## src/rtl/adder8_stream_pkg.sv

```systemverilog
// rtl/adder8_stream_pkg.sv - shared types for the adder8 streaming stage
package adder8_stream_pkg;

    // Occupancy of the two-entry result buffer
    typedef enum logic [1:0] {
        EMPTY = 2'd0,
        ONE   = 2'd1,
        FULL  = 2'd2
    } state_e;

    // One buffered result: carry-out plus wrapped 8-bit sum
    typedef struct packed {
        logic       carry;
        logic [7:0] sum;
    } entry_t;

    localparam entry_t ENTRY_ZERO = '{carry: 1'b0, sum: 8'h00};

    // Build a buffer entry from the operand and the adder's truncated sum;
    // the wrapped sum is smaller than an operand exactly when bit 8 was lost.
    function automatic entry_t make_entry(input logic [7:0] a, input logic [7:0] sum);
        entry_t e;
        e.sum   = sum;
        e.carry = (sum < a);
        return e;
    endfunction

endpackage

```

## src/rtl/adder8.sv

```systemverilog
// rtl/adder8.sv - combinational 8-bit wrapping adder
module adder8 (
    input  logic [7:0] a,
    input  logic [7:0] b,
    output logic [7:0] sum
);

    // Plain modulo-256 addition; carry is reconstructed by the caller
    always_comb begin
        sum = a + b;
    end

endmodule

```

## src/rtl/adder8_stream.sv

```systemverilog
// rtl/adder8_stream.sv - valid/ready adder stage with 2-entry skid buffer and pop counter
module adder8_stream
    import adder8_stream_pkg::*;
#(
    parameter int CNT_W = 16
) (
    input  logic             clk,
    input  logic             rst_n,
    input  logic             in_valid,
    output logic             in_ready,
    input  logic [7:0]       in_a,
    input  logic [7:0]       in_b,
    output logic             out_valid,
    input  logic             out_ready,
    output logic [7:0]       out_sum,
    output logic             out_carry,
    output logic [CNT_W-1:0] count
);

    state_e           state_q, state_d;
    entry_t           head_q, head_d;
    entry_t           skid_q, skid_d;
    logic [CNT_W-1:0] count_q, count_d;

    logic [7:0] add_sum;
    entry_t     new_entry;
    logic       push;
    logic       pop;

    adder8 u_adder8 (
        .a   (in_a),
        .b   (in_b),
        .sum (add_sum)
    );

    // Result entry for the operands currently offered
    always_comb begin
        new_entry = make_entry(in_a, add_sum);
    end

    // Handshake flags decode from the registered state only
    always_comb begin
        out_valid = (state_q != EMPTY);
        in_ready  = (state_q != FULL);
        out_sum   = head_q.sum;
        out_carry = head_q.carry;
        count     = count_q;
        push      = in_valid && in_ready;
        pop       = out_valid && out_ready;
    end

    // Next occupancy state
    always_comb begin
        state_d = state_q;
        case (state_q)
            EMPTY: if (push) state_d = ONE;
            ONE: begin
                if (push && !pop)      state_d = FULL;
                else if (pop && !push) state_d = EMPTY;
            end
            FULL:  if (pop) state_d = ONE;
            default: state_d = EMPTY;
        endcase
    end

    // Buffer steering: head feeds the output, skid catches a result while head stalls
    always_comb begin
        head_d = head_q;
        skid_d = skid_q;
        case (state_q)
            EMPTY: if (push) head_d = new_entry;
            ONE: begin
                if (push && pop)  head_d = new_entry;
                else if (push)    skid_d = new_entry;
            end
            FULL:  if (pop) head_d = skid_q;
            default: begin
                head_d = ENTRY_ZERO;
                skid_d = ENTRY_ZERO;
            end
        endcase
    end

    // Completed-transaction counter, wraps naturally at 2^CNT_W
    always_comb begin
        count_d = count_q;
        if (pop) count_d = count_q + CNT_W'(1);
    end

    // State, buffer and counter registers
    always_ff @(posedge clk or negedge rst_n) begin
        if (!rst_n) begin
            state_q <= EMPTY;
            head_q  <= ENTRY_ZERO;
            skid_q  <= ENTRY_ZERO;
            count_q <= '0;
        end else begin
            state_q <= state_d;
            head_q  <= head_d;
            skid_q  <= skid_d;
            count_q <= count_d;
        end
    end

endmodule

```

## config.mk

```make
export PLATFORM = asap7
export DESIGN_NAME = adder8_stream
export DESIGN_NICKNAME = d
export VERILOG_FILES = /design/src/rtl/adder8_stream_pkg.sv /design/src/rtl/adder8.sv /design/src/rtl/adder8_stream.sv
export SDC_FILE = /design/constraint.sdc
export NUM_CORES = 1
export LEC_CHECK = 0
export BUFFER_PORTS_ARGS = -buffer_cell BUFx4_ASAP7_75t_R
export CAP_MARGIN = 20
export CORE_MARGIN = 2
export CORE_UTILIZATION = 56
export CORNER = BC
export CTS_CLUSTER_DIAMETER = 40
export DETAILED_ROUTE_END_ITERATION = 8
export HOLD_SLACK_MARGIN = 5.0
export PLACE_DENSITY = 0.88
export SYNTH_ARGS = -nofsm -noshare
export SYNTH_HDL_FRONTEND = slang
export SYNTH_SLANG_ARGS = --single-unit
```

## constraint.sdc

```tcl
# times in ps, capacitances in fF
create_clock -name clk -period 280 [get_ports clk]
set_input_delay 56 -clock clk [delete_from_list [all_inputs] [get_ports clk]]
set_output_delay 56 -clock clk [all_outputs]
set_load 3 [all_outputs]
```

Yosys cells after proc, flatten, opt, wreduce, memory -nomap -nowiden
Cells that the tools add are included.
{ "totals": {"ff_bits": 36, "in_bits": 20, "out_inout_bits": 27, "word_cells": 43} }
{ "classes": {"addsub": 2, "order_cmp": 1, "eq_ne": 9, "muxes": 11, "bitwise_logic": 1, "reduce_logical": 13} }
{ "ops": {"columns": ["operator", "n"], "rows": [
  ["two-way mux 9 bit", 4],
  ["case mux 9 bit (3 select lines)", 1],
  ["case mux 9 bit (2 select lines)", 1],
  ["adder 16 x 1 -> 16 bit (second input constant)", 1],
  ["!= test 2 bit (second input constant)", 6],
  ["AND reduction 3 bit", 3],
  ["adder 8 bit", 1],
  ["less-than comparator 8 bit", 1],
  ["two-way mux 2 bit", 4],
  ["case mux 2 bit (3 select lines)", 1],
  ["logical AND 1 bit", 5],
  ["!= test 3 bit (second input constant)", 1],
  ["equality test 2 x 1 -> 1 bit (second input constant)", 1],
  ["equality test 2 bit (second input constant)", 1],
  ["zero test 1 bit", 2],
  ["zero test 2 bit", 1],
  ["nonzero test 2 bit", 1],
  ["OR reduction 2 bit", 1],
  ["NOT 1 bit", 1]
]} }

Depth between registers and ports, before layout
Gate-level depths: netlist of run 1.
{ "depth": {"ltp_word": 7, "depth_mapped": 7, "ltp_nobuf": 6} }

Hierarchy
A second synthesis of run 1 with hierarchy kept.
{ "hier_totals": {"hier_cells": 236, "hier_area_um2": 33.578} }
{ "by_module_without_submodules": {"columns": ["mod", "instances", "cells_per_inst", "area_each_um2", "seq_area_each_um2"], "rows": [
  ["adder8_stream", 1, 193, 28.416, 13.647],
  ["adder8", 1, 43, 5.161, 0.000]
]} }

Worst setup path after synthesis of run 1
Ideal clock, no wire load.
{ "synth_timing": {"path_kind": "input port to flip-flop", "from": "in out_ready", "to": "reg count_q[15] (netlist: count[15])", "setup_ps": 15.4, "t_arrival_ps": 241.5, "required_ps": 264.6, "path_slack_ps": 23.1, "path_stages": 7, "n_path_buf": 1, "cell_sequence": "BUFx4f -> INVx1 -> OR5x1 -> OR4x2 -> OR5x1 -> OR3x1 -> XNOR2x1"} }
{ "synth_between": {"elab_chain_cells": 1} }
{ "synth_lines": {"columns": ["element", "line_no", "text"], "rows": [
  ["start: declaration", "adder8_stream.sv:14", "input logic out_ready,"],
  ["logical AND 1 bit", "adder8_stream.sv:49", "pop = out_valid && out_ready;"],
  ["end signal: assignment", "adder8_stream.sv:101", "count_q <= count_d;"],
  ["end: declaration", "adder8_stream.sv:23", "logic [CNT_W-1:0] count_q, count_d;"]
]} }
No other way between the ends.
A chain may end at the register's enable or synchronous reset.

Worst setup path in the final report of run 1
{ "layout_timing": {"from": "reg state_q[1]", "to": "out in_ready"} }
{ "layout_between": {"elab_chain_cells": 1} }
{ "layout_lines": {"columns": ["element", "line_no", "text"], "rows": [
  ["start: declaration", "adder8_stream.sv:20", "state_e state_q, state_d;"],
  ["start signal: assignment", "adder8_stream.sv:98", "state_q <= state_d;"],
  ["!= test 2 bit", "adder8_stream.sv:44", "in_ready = (state_q != FULL);"],
  ["end: declaration", "adder8_stream.sv:10", "output logic in_ready,"]
]} }
No other way between the ends.

==> metrics, run 1 <==
Max-Cap Viols=0; RD Place Congestion=about 0.54; r2r startpoint=count[2]; cts bufs inserted=5; Core Region=approximately 55 um^2; vias in the first global route=~2000; Routed WL per cell=roughly 1.6 um; # IOs=47; HP Class=input port to async pin; CTS tree=built; Worst Clk Skew=about 3.4 ps; critical path type=flop to output pin; YS warnings=1; detailed placement HPWL=484 um; Yosys cell types=36; via/cell ratio=about 6.1; # DRC=0; sequential share of the synthesized area=around 43%; GRT overflow=0; combinational share of power=between 40% and 50%; commonest non-fill, non-tap cell in the layout=BUFx4; Initial Util=around three fifths; top-area cell type share of the netlist area=42.5%; row cnt=27; Non-Filler Instances=about 360; share of cells above drive strength 1=41.7%; status=completed; TritonRoute pass-1 iters=3; commonest non-fill, non-tap cells in the layout=46 x BUFx4, 36 x DFFASRHQNx1, 36 x TIEHIx1; Seq pwr share=a little under 40%; Area growth syn-to-layout=26.3%; DR vias=between 2000 and 2500; Post-Syn Area=about 32 um^2; Required @ worst endpoint=around 220 ps; GRT Overall Usage=approximately 5.3%; crit-path max FO=13; Leak=between 0.02 and 0.025 uW; Mapped Cells=214; P_int=roughly 550 uW; minimum clock period=268 ps; Final Hold Fails=0; net switching power=roughly 310 uW; # fillers=around 280; Final setup violation count=0; Worst-Skew Late Latency=between 30 and 40 ps; Worst-Margin Slew=73.2 ps; nets@finish=about 320; M2 WL=212 um; CP Data Arrival Time=about 210 ps; Chip Width=11.6 um; WL M4=54 um; Clk pwr share=a little over an eighth; clock sinks=36; Sw Share=between 30 and 40%; maximum clock rate=3730 MHz; Critical Path Start Type=flop; 1st-iter DRT viols=68; Slew Viols, Final=0; post-CTS resize count=0; Antenna Diode Count=0; Final ANT Viol Nets=0; clock root cell=BUFx2; largest net degree at the start of global routing=37; RSZ-0062 raised after global routing=false; nature of the critical path endpoint=output pin; FF-to-FF path depth=6; die height=roughly 12 um; port bufs=46; Post-CTS Setup Inserts=0; htree depth=2; Placed Instances=around 350; DR WL M3=around 270 um; Avg Cell Area, Syn=0.150 um^2; Clock Path Buffers=2; period utilization=95.7%; Pwr per Cell Area=21100 nW/um^2; Setup TNS=0 ps; Synth area leaders=DFFASRHQNx1 43%, XNOR2x2 7.0%, INVx1 4.6%, AND2x2 4.1%, OAI21x1 4.0%; Max VDD drop=between 4 and 5 mV; CTS Hold Buffers Added=0; FF+latch count, synth=36; clock slew at reported path FFs=around 24 ps; Critical Path Start=state_q[1]; die area=~130 um^2; cell taking the most area after synthesis=DFFASRHQNx1; final wirelength=around 560 um; Slew headroom=77.1%; first-pass GRT wire length=around 960 um
-- state kept, by name, indices dropped and copies added, names as in the netlist --
signal and flops:
out_carry 1, out_sum 8, state_q 2, count 16, skid_q 9
-- critical path, stage by stage (launching register included) --
cell	delay, ps
DFFASRHQNx1	47
BUFx3	27
INVx1	27
NAND2x1	24
BUFx3	23
BUFx4	22
-- final cells by class --
cell class                 count  area [um^2]  area share, %
timing repair buffer          51         5.13           12.7
tap                           54         1.57           3.89
sequential                    36         13.6           33.7
inverter                      34         1.49           3.67
clock buffer                   7        0.671           1.66
tie                           36         1.57           3.89
multi-input combinational    138         16.4           40.6
-- worst paths after layout --
| kind | end | slack (ps) |
|---|---|---|
| worst max-delay path | in_ready | 12 |
| worst min-delay path | count[9] | 23 |
| worst max register to register | count[15] | 40 |
| worst min register to register | out_sum[4] | 39 |
| max in group asynchronous | skid_q[2] | 234 |
| min in group clk | out_sum[4] | 39 |
-- routing by layer --
layer | vias up | global-route usage, % | part of all wire [%]
M1 | 856 | - | -
M5 | 0 | 1.64 | 3.9
M6 | 0 | 0 | 0
M4 | 22 | 2.04 | 9.6
M2 | 1153 | 11.6 | 38
M7 | - | 0 | 0
M3 | 123 | 10.4 | 48
-- metrics by stage --
step	hold WS, ps	util [%]	setup WS (ps)	instance area, um^2	total power, uW
finish	23.4	74.0	11.9	40.5	854
global route	25.6	74.0	4.38	40.5	884
CTS	27.2	74.0	12.3	40.5	858
detailed placement	38.6	72.8	28.7	39.8	751
global placement	38.3	72.8	30.8	39.8	743
floorplan	37.1	-	23.1	33.6	622
-- cells in the mapped netlist --
library cell / instances
BUFx4f: 1
OAI21x1: 11
OR3x1: 4
AO32x1: 2
AND2x4: 1
XNOR2x2: 14
AND3x1: 1
BUFx2: 3
XOR2x2: 8
OR4x2: 1
AOI21x1: 8
NAND2x1: 11
AO22x1: 2
OA21x2: 8
AOI22x1: 4
AO31x2: 3
AOI211x1: 1
AND5x1: 1
INVx1: 34
OR5x1: 3
MAJx2: 3
BUFx6f: 1
XNOR2x1: 1
AO221x1: 1
NOR2x1: 6
AND2x2: 15
OR3x2: 1
AO211x2: 2
DFFASRHQNx1: 36
OA211x2: 7
AO21x1: 11
NAND3x1: 1
TIEHIx1: 1
AO222x2: 1
OR2x2: 4
AND4x1: 2
-- kinds of logic after synthesis --
family	share of synthesized area, %
adder cells (fa/ha/maj)	1.23
other	0.136
flip-flops	42.5
XOR/XNOR	11.5
buffers and inverters	6.13
AO/OA/AOI/OAI	23.5
AND/OR/NAND/NOR	14.9
-- power by group through the flow --
stage / logic [uW] / clock network, uW / registers [uW]
finish: 403 / 113 / 338
global route: 422 / 118 / 343
CTS: 407 / 114 / 338
detailed placement: 406 / 0 / 344
global placement: 401 / 0 / 342
floorplan: 285 / 0 / 336
No activity file was read; power rests on OpenSTA's default activity.
==> run 2: changes to the inputs <==
--- a/config.mk
+++ b/config.mk
@@ -14,6 +14,7 @@
 export DETAILED_ROUTE_END_ITERATION = 8
 export HOLD_SLACK_MARGIN = 5.0
 export PLACE_DENSITY = 0.88
+export RECOVER_POWER = 50
 export SYNTH_ARGS = -nofsm -noshare
 export SYNTH_HDL_FRONTEND = slang
 export SYNTH_SLANG_ARGS = --single-unit
==> metrics, run 2 (synthesis gave the netlist of run 1 again) <==
status=completed; # IOs=47 (unchanged); combinational share of power=47.2% (about the same); commonest non-fill, non-tap cells in the layout=45 x BUFx4, 36 x DFFASRHQNx1, 36 x TIEHIx1; RSZ-0062 raised after global routing=false; detailed placement HPWL=484 um (unchanged); clock sinks=36 (unchanged); Critical Path Start Type=flop; DR WL M3=271 um (unchanged); M2 WL=212 um (unchanged); crit path cell chain=BUFx3 > INVx1 > NAND2x1 > BUFx3 > BUFx4; CTS tree=built; Largest register FFs=16 (unchanged); GRT overflow=0 (unchanged); Worst-Margin Slew=120 ps (+46.4 ps); Final setup violation count=0 (unchanged); Seq pwr share=39.6% (about the same); GRT Overall Usage=5.26% (unchanged); 1st-iter DRT viols=68 (unchanged); port bufs=46 (unchanged); Non-Filler Instances=356 (unchanged); Initial Util=58.6% (unchanged); crit-path max FO=13 (unchanged); vias in the first global route=2011 (unchanged); final design utilization=74.0% (about the same); final wirelength=561 um (unchanged); commonest non-fill, non-tap cell in the layout=BUFx4; Post-CTS Setup Inserts=0 (unchanged); Core Region=54.7 um^2 (unchanged); first-pass GRT wire length=957 um (unchanged); TritonRoute pass-1 iters=3 (unchanged); Antenna Diode Count=0 (unchanged); CTS Hold Buffers Added=0 (unchanged); P_int=549 uW (about the same); Pwr per Cell Area=21100 nW/um^2 (about the same); # DRC=0 (unchanged); worst setup margin=11.9 ps (unchanged); share of cells above drive strength 1=41.7% (unchanged); Critical Path Start=state_q[1]; Critical Path End=in_ready; largest net degree at the start of global routing=37 (unchanged); row cnt=27 (unchanged); Leak=0.0210 uW (-0.15%); die area=134 um^2 (unchanged); Slew Viols, Final=0 (unchanged); Crit path largest cell delay=47 ps (about the same); period utilization=95.7% (unchanged); Required @ worst endpoint=224 ps (about the same); die height=11.6 um (unchanged); Crit path top cell by count=BUFx3; Sw Share=35.7% (about the same); reg-to-reg setup timing slack=40 ps (about the same); DR vias=2154 (unchanged); maximum clock rate=3730 MHz (unchanged); nets@finish=322 (unchanged); via/cell ratio=6.05 (unchanged); nature of the critical path endpoint=output pin; htree depth=2 (unchanged); HP Class=input port to async pin; post-CTS resize count=0 (unchanged); FF-to-FF path depth=6 (unchanged); Clk pwr share=13.2% (about the same); net switching power=305 uW (about the same); Slew headroom=62.6% (-15 points); Worst Clk Skew=3.44 ps (unchanged); DP Worst Slack=28.7 ps (unchanged); Chip Width=11.6 um (unchanged); r2r startpoint=count[2]; minimum clock period=268 ps (unchanged); Area growth syn-to-layout=26.2% (about the same); Setup TNS=0 ps (unchanged); critical path type=flop to output pin; reg2reg end=count[15]; Worst-Skew Late Latency=38 ps (about the same); Routed WL per cell=1.58 um (unchanged); Placed Instances=349 (unchanged); Clock Path Buffers=2 (unchanged); Max VDD drop=4.62 mV (about the same); Final ANT Viol Nets=0 (unchanged); area of the multi-input gates=16.4 um^2 (unchanged); critical path's slowest cell=DFFASRHQNx1; Final Hold Fails=0 (unchanged); WL M4=54 um (unchanged); CP Data Arrival Time=212 ps (about the same); RD Place Congestion=0.542 (unchanged); clock root cell=BUFx2; cts bufs inserted=5 (unchanged); Max-Cap Viols=0 (unchanged); # fillers=277 (+0.36%); clock slew at reported path FFs=24 ps (about the same); Sequential Area=13.6 um^2 (unchanged)
run 2: cell types whose count changed in the layout (fill, tap and decap cells not counted):
cell / change
BUFx2: +1
BUFx4: -1
run 2: per-stage QoR:
| stage | instance area, um^2 | power, uW | hold slack (ps) |
|---|---|---|---|
| 3_3_place_gp | 39.8 | 743 | 38.3 |
| 4_1_cts | 40.5 | 858 | 27.2 |
| 5_1_grt | 40.5 | 883 | 36.8 |
| 2_1_floorplan | 33.6 | 622 | 37.1 |
| 3_5_place_dp | 39.8 | 751 | 38.6 |
| 6_report | 40.5 | 854 | 32.2 |
run 2: routing by layer:
metal / GRT usage, % / share of wire [%]
M2: 11.6 / 38
M3: 10.4 / 48
M4: 2.04 / 9.6
M5: 1.64 / 3.9
M6: 0 / 0
M7: 0 / 0
run 2: critical path: cells and delay by family (launching register included):
family,cells,cell delay (ps)
buffers and inverters,4,99
flip-flops,1,47
AND/OR/NAND/NOR,1,24
run 2: final cells by class:
cell class / count / area share [%]
Timing Repair Buffer: 51 / 12.6
Tie cell: 36 / 3.89
Sequential cell: 36 / 33.7
Tap cell: 54 / 3.89
Inverter: 34 / 3.67
Multi-Input combinational cell: 138 / 40.6
Clock buffer: 7 / 1.66
run 2: how the worst min path moves through the flow:
stage                  to  slack, ps  cells after the start
3_5_place_dp   out_sum[4]         39                      1
4_1_cts          count[9]         27                      1
5_1_grt          count[9]         37                      1
2_1_floorplan   skid_q[1]         37                      1
6_report         count[9]         32                      1
3_3_place_gp   out_sum[4]         38                      1
run 2: power groups by stage:
| stage | Combinational (uW) | Clock [uW] | Sequential (uW) |
|---|---|---|---|
| finish | 403 | 113 | 338 |
| global route | 422 | 118 | 343 |
| CTS | 407 | 114 | 338 |
| detailed placement | 406 | 0 | 344 |
| global placement | 401 | 0 | 342 |
| floorplan | 285 | 0 | 336 |
==> run 3: changes to the inputs <==
==> constraint.sdc (replaced) <==
# times in ps, capacitances in fF
create_clock -name clk -period 280 [get_ports clk]
set_input_delay 28 -clock clk [delete_from_list [all_inputs] [get_ports clk]]
set_output_delay 28 -clock clk [all_outputs]
set_load 3 [all_outputs]
==> metrics, run 3 (synthesis gave the netlist of run 1 again) <==
status=completed; Non-Filler Instances=356 (unchanged); clock slew at reported path FFs=25 ps (+2 ps); Worst-Skew Late Latency=39 ps (about the same); commonest non-fill, non-tap cells in the layout=45 x BUFx4, 36 x DFFASRHQNx1, 36 x TIEHIx1; nets@finish=322 (unchanged); reg2reg end=count[15]; DR vias=2136 (-0.84%); critical path type=flop to output pin; first-pass GRT wire length=923 um (-3.6%); 1st-iter DRT viols=11 (-84%); reg-to-reg setup timing slack=30 ps (-10 ps); nature of the critical path endpoint=output pin; GRT overflow=0 (unchanged); Slew headroom=64.4% (+1.8 points); minimum clock period=253 ps (-15.4 ps); TritonRoute pass-1 iters=2 (-1); Clock Path Buffers=2 (unchanged); die area=134 um^2 (unchanged); hold endpoint=state_q[1]; RD Place Congestion=0.547 (+1.0%); Slew Viols, Final=0 (unchanged); RSZ-0062 raised after global routing=false; cts bufs inserted=5 (unchanged); maximum clock rate=3960 MHz (+6.1%); detailed placement HPWL=475 um (-1.9%); vias in the first global route=1930 (-4.0%); HP Class=input port to flop; Pwr per Cell Area=21100 nW/um^2 (+0.25%); share of cells above drive strength 1=41.7% (unchanged); Chip Width=11.6 um (unchanged); commonest non-fill, non-tap cell in the layout=BUFx4; # IOs=47 (unchanged); FF-to-FF path depth=6 (unchanged); Critical Path Start Type=flop; clock root cell=BUFx2; row cnt=27 (unchanged); Final ANT Viol Nets=0 (unchanged); final wirelength=570 um (+1.6%); CP Data Arrival Time=225 ps (+13 ps); Initial Util=58.6% (unchanged); Area growth syn-to-layout=26.0%; Placed Instances=347 (-0.57%); crit-path max FO=13 (unchanged); hold path depth=3; Leak=0.0209 uW (-0.83%); port bufs=46 (unchanged); die height=11.6 um (unchanged); Routed WL per cell=1.60 um (+1.6%); Worst Clk Skew=4.51 ps (+1.07 ps); largest net degree at the start of global routing=37 (unchanged); GRT Overall Usage=5.16% (-0.093 points); CTS tree=built; Worst-Margin Slew=114 ps (-5.84 ps); Antenna Diode Count=0 (unchanged); Max-Cap Viols=0 (unchanged); via/cell ratio=6.00 (-0.84%); Final setup violation count=0 (unchanged); r2r startpoint=count[1]; Largest register FFs=16 (unchanged); Core Region=54.7 um^2 (unchanged); clock sinks=36 (unchanged); period utilization=90.2% (-5.5 points); Final Hold Fails=0 (unchanged); Max VDD drop=3.59 mV (-22%); Setup TNS=0 ps (unchanged); Hold Startpoint=out_ready; # DRC=0 (unchanged); post-CTS resize count=0 (unchanged); htree depth=2 (unchanged); Required @ worst endpoint=252 ps (+28 ps)
run 3: metrics by stage:
step	instance area (um^2)	setup WS (ps)	hold slack, ps	power, uW	utilization, %
6_report	40.4	27.3	17.4	855	73.9
5_1_grt	40.4	21.0	16.4	884	73.9
4_1_cts	40.4	30.4	5.66	860	73.9
3_5_place_dp	39.7	35.3	38.8	750	72.5
3_3_place_gp	39.7	38.0	38.3	744	72.5
2_1_floorplan	33.6	34.9	11.1	622	-
run 3: cell type report:
| type | instances | area, um^2 |
|---|---|---|
| inverters | 34 | 1.49 |
| flip-flops and latches | 36 | 13.6 |
| fillers | 290 | 14.3 |
| well taps | 54 | 1.57 |
| multi-input cells | 138 | 16.4 |
| repair buffers | 51 | 5.06 |
| clock buffers | 7 | 0.671 |
| tie cells | 36 | 1.57 |
run 3: timing repair:
item | 4_1_cts | 5_1_grt
hold buffers | 1 | 1
setup buffers | 0 | 0
hold endpoints to repair | 36 | 1
run 3: where the power goes:
part | internal, uW | total, uW | switching, uW | leakage [uW]
registers | 281 | 338 | 57.5 | 0.00426
logic | 215 | 403 | 188 | 0.0161
clock network | 52.7 | 114 | 61.1 | 0.000489
run 3: critical path, stage by stage (launching register included):
cell and delay, ps:
DFFASRHQNx1 47, BUFx2 33, INVx1 30, NAND2x1 25, BUFx3 24, BUFx4 22
run 3: routing by layer:
metal / global-route usage [%] / routed length [um] / vias to the layer above
M4: 2.10 / 50 / 23
M3: 10.1 / 272 / 114
M2: 11.3 / 229 / 1144
M1: - / - / 855
M7: 0 / 0 / -
M6: 0 / 0 / 0
M5: 1.67 / 18 / 0
run 3: worst max path at each step:
stage	slack (ps)	endpoint	depth (start not counted)	startpoint
floorplan	35	count[15]	7	state_q[0]
global placement	38	count[15]	7	out_ready
detailed placement	35	count[15]	6	count[2]
CTS	30	count[15]	6	count[2]
global route	21	in_ready	5	state_q[1]
finish	27	in_ready	5	state_q[1]
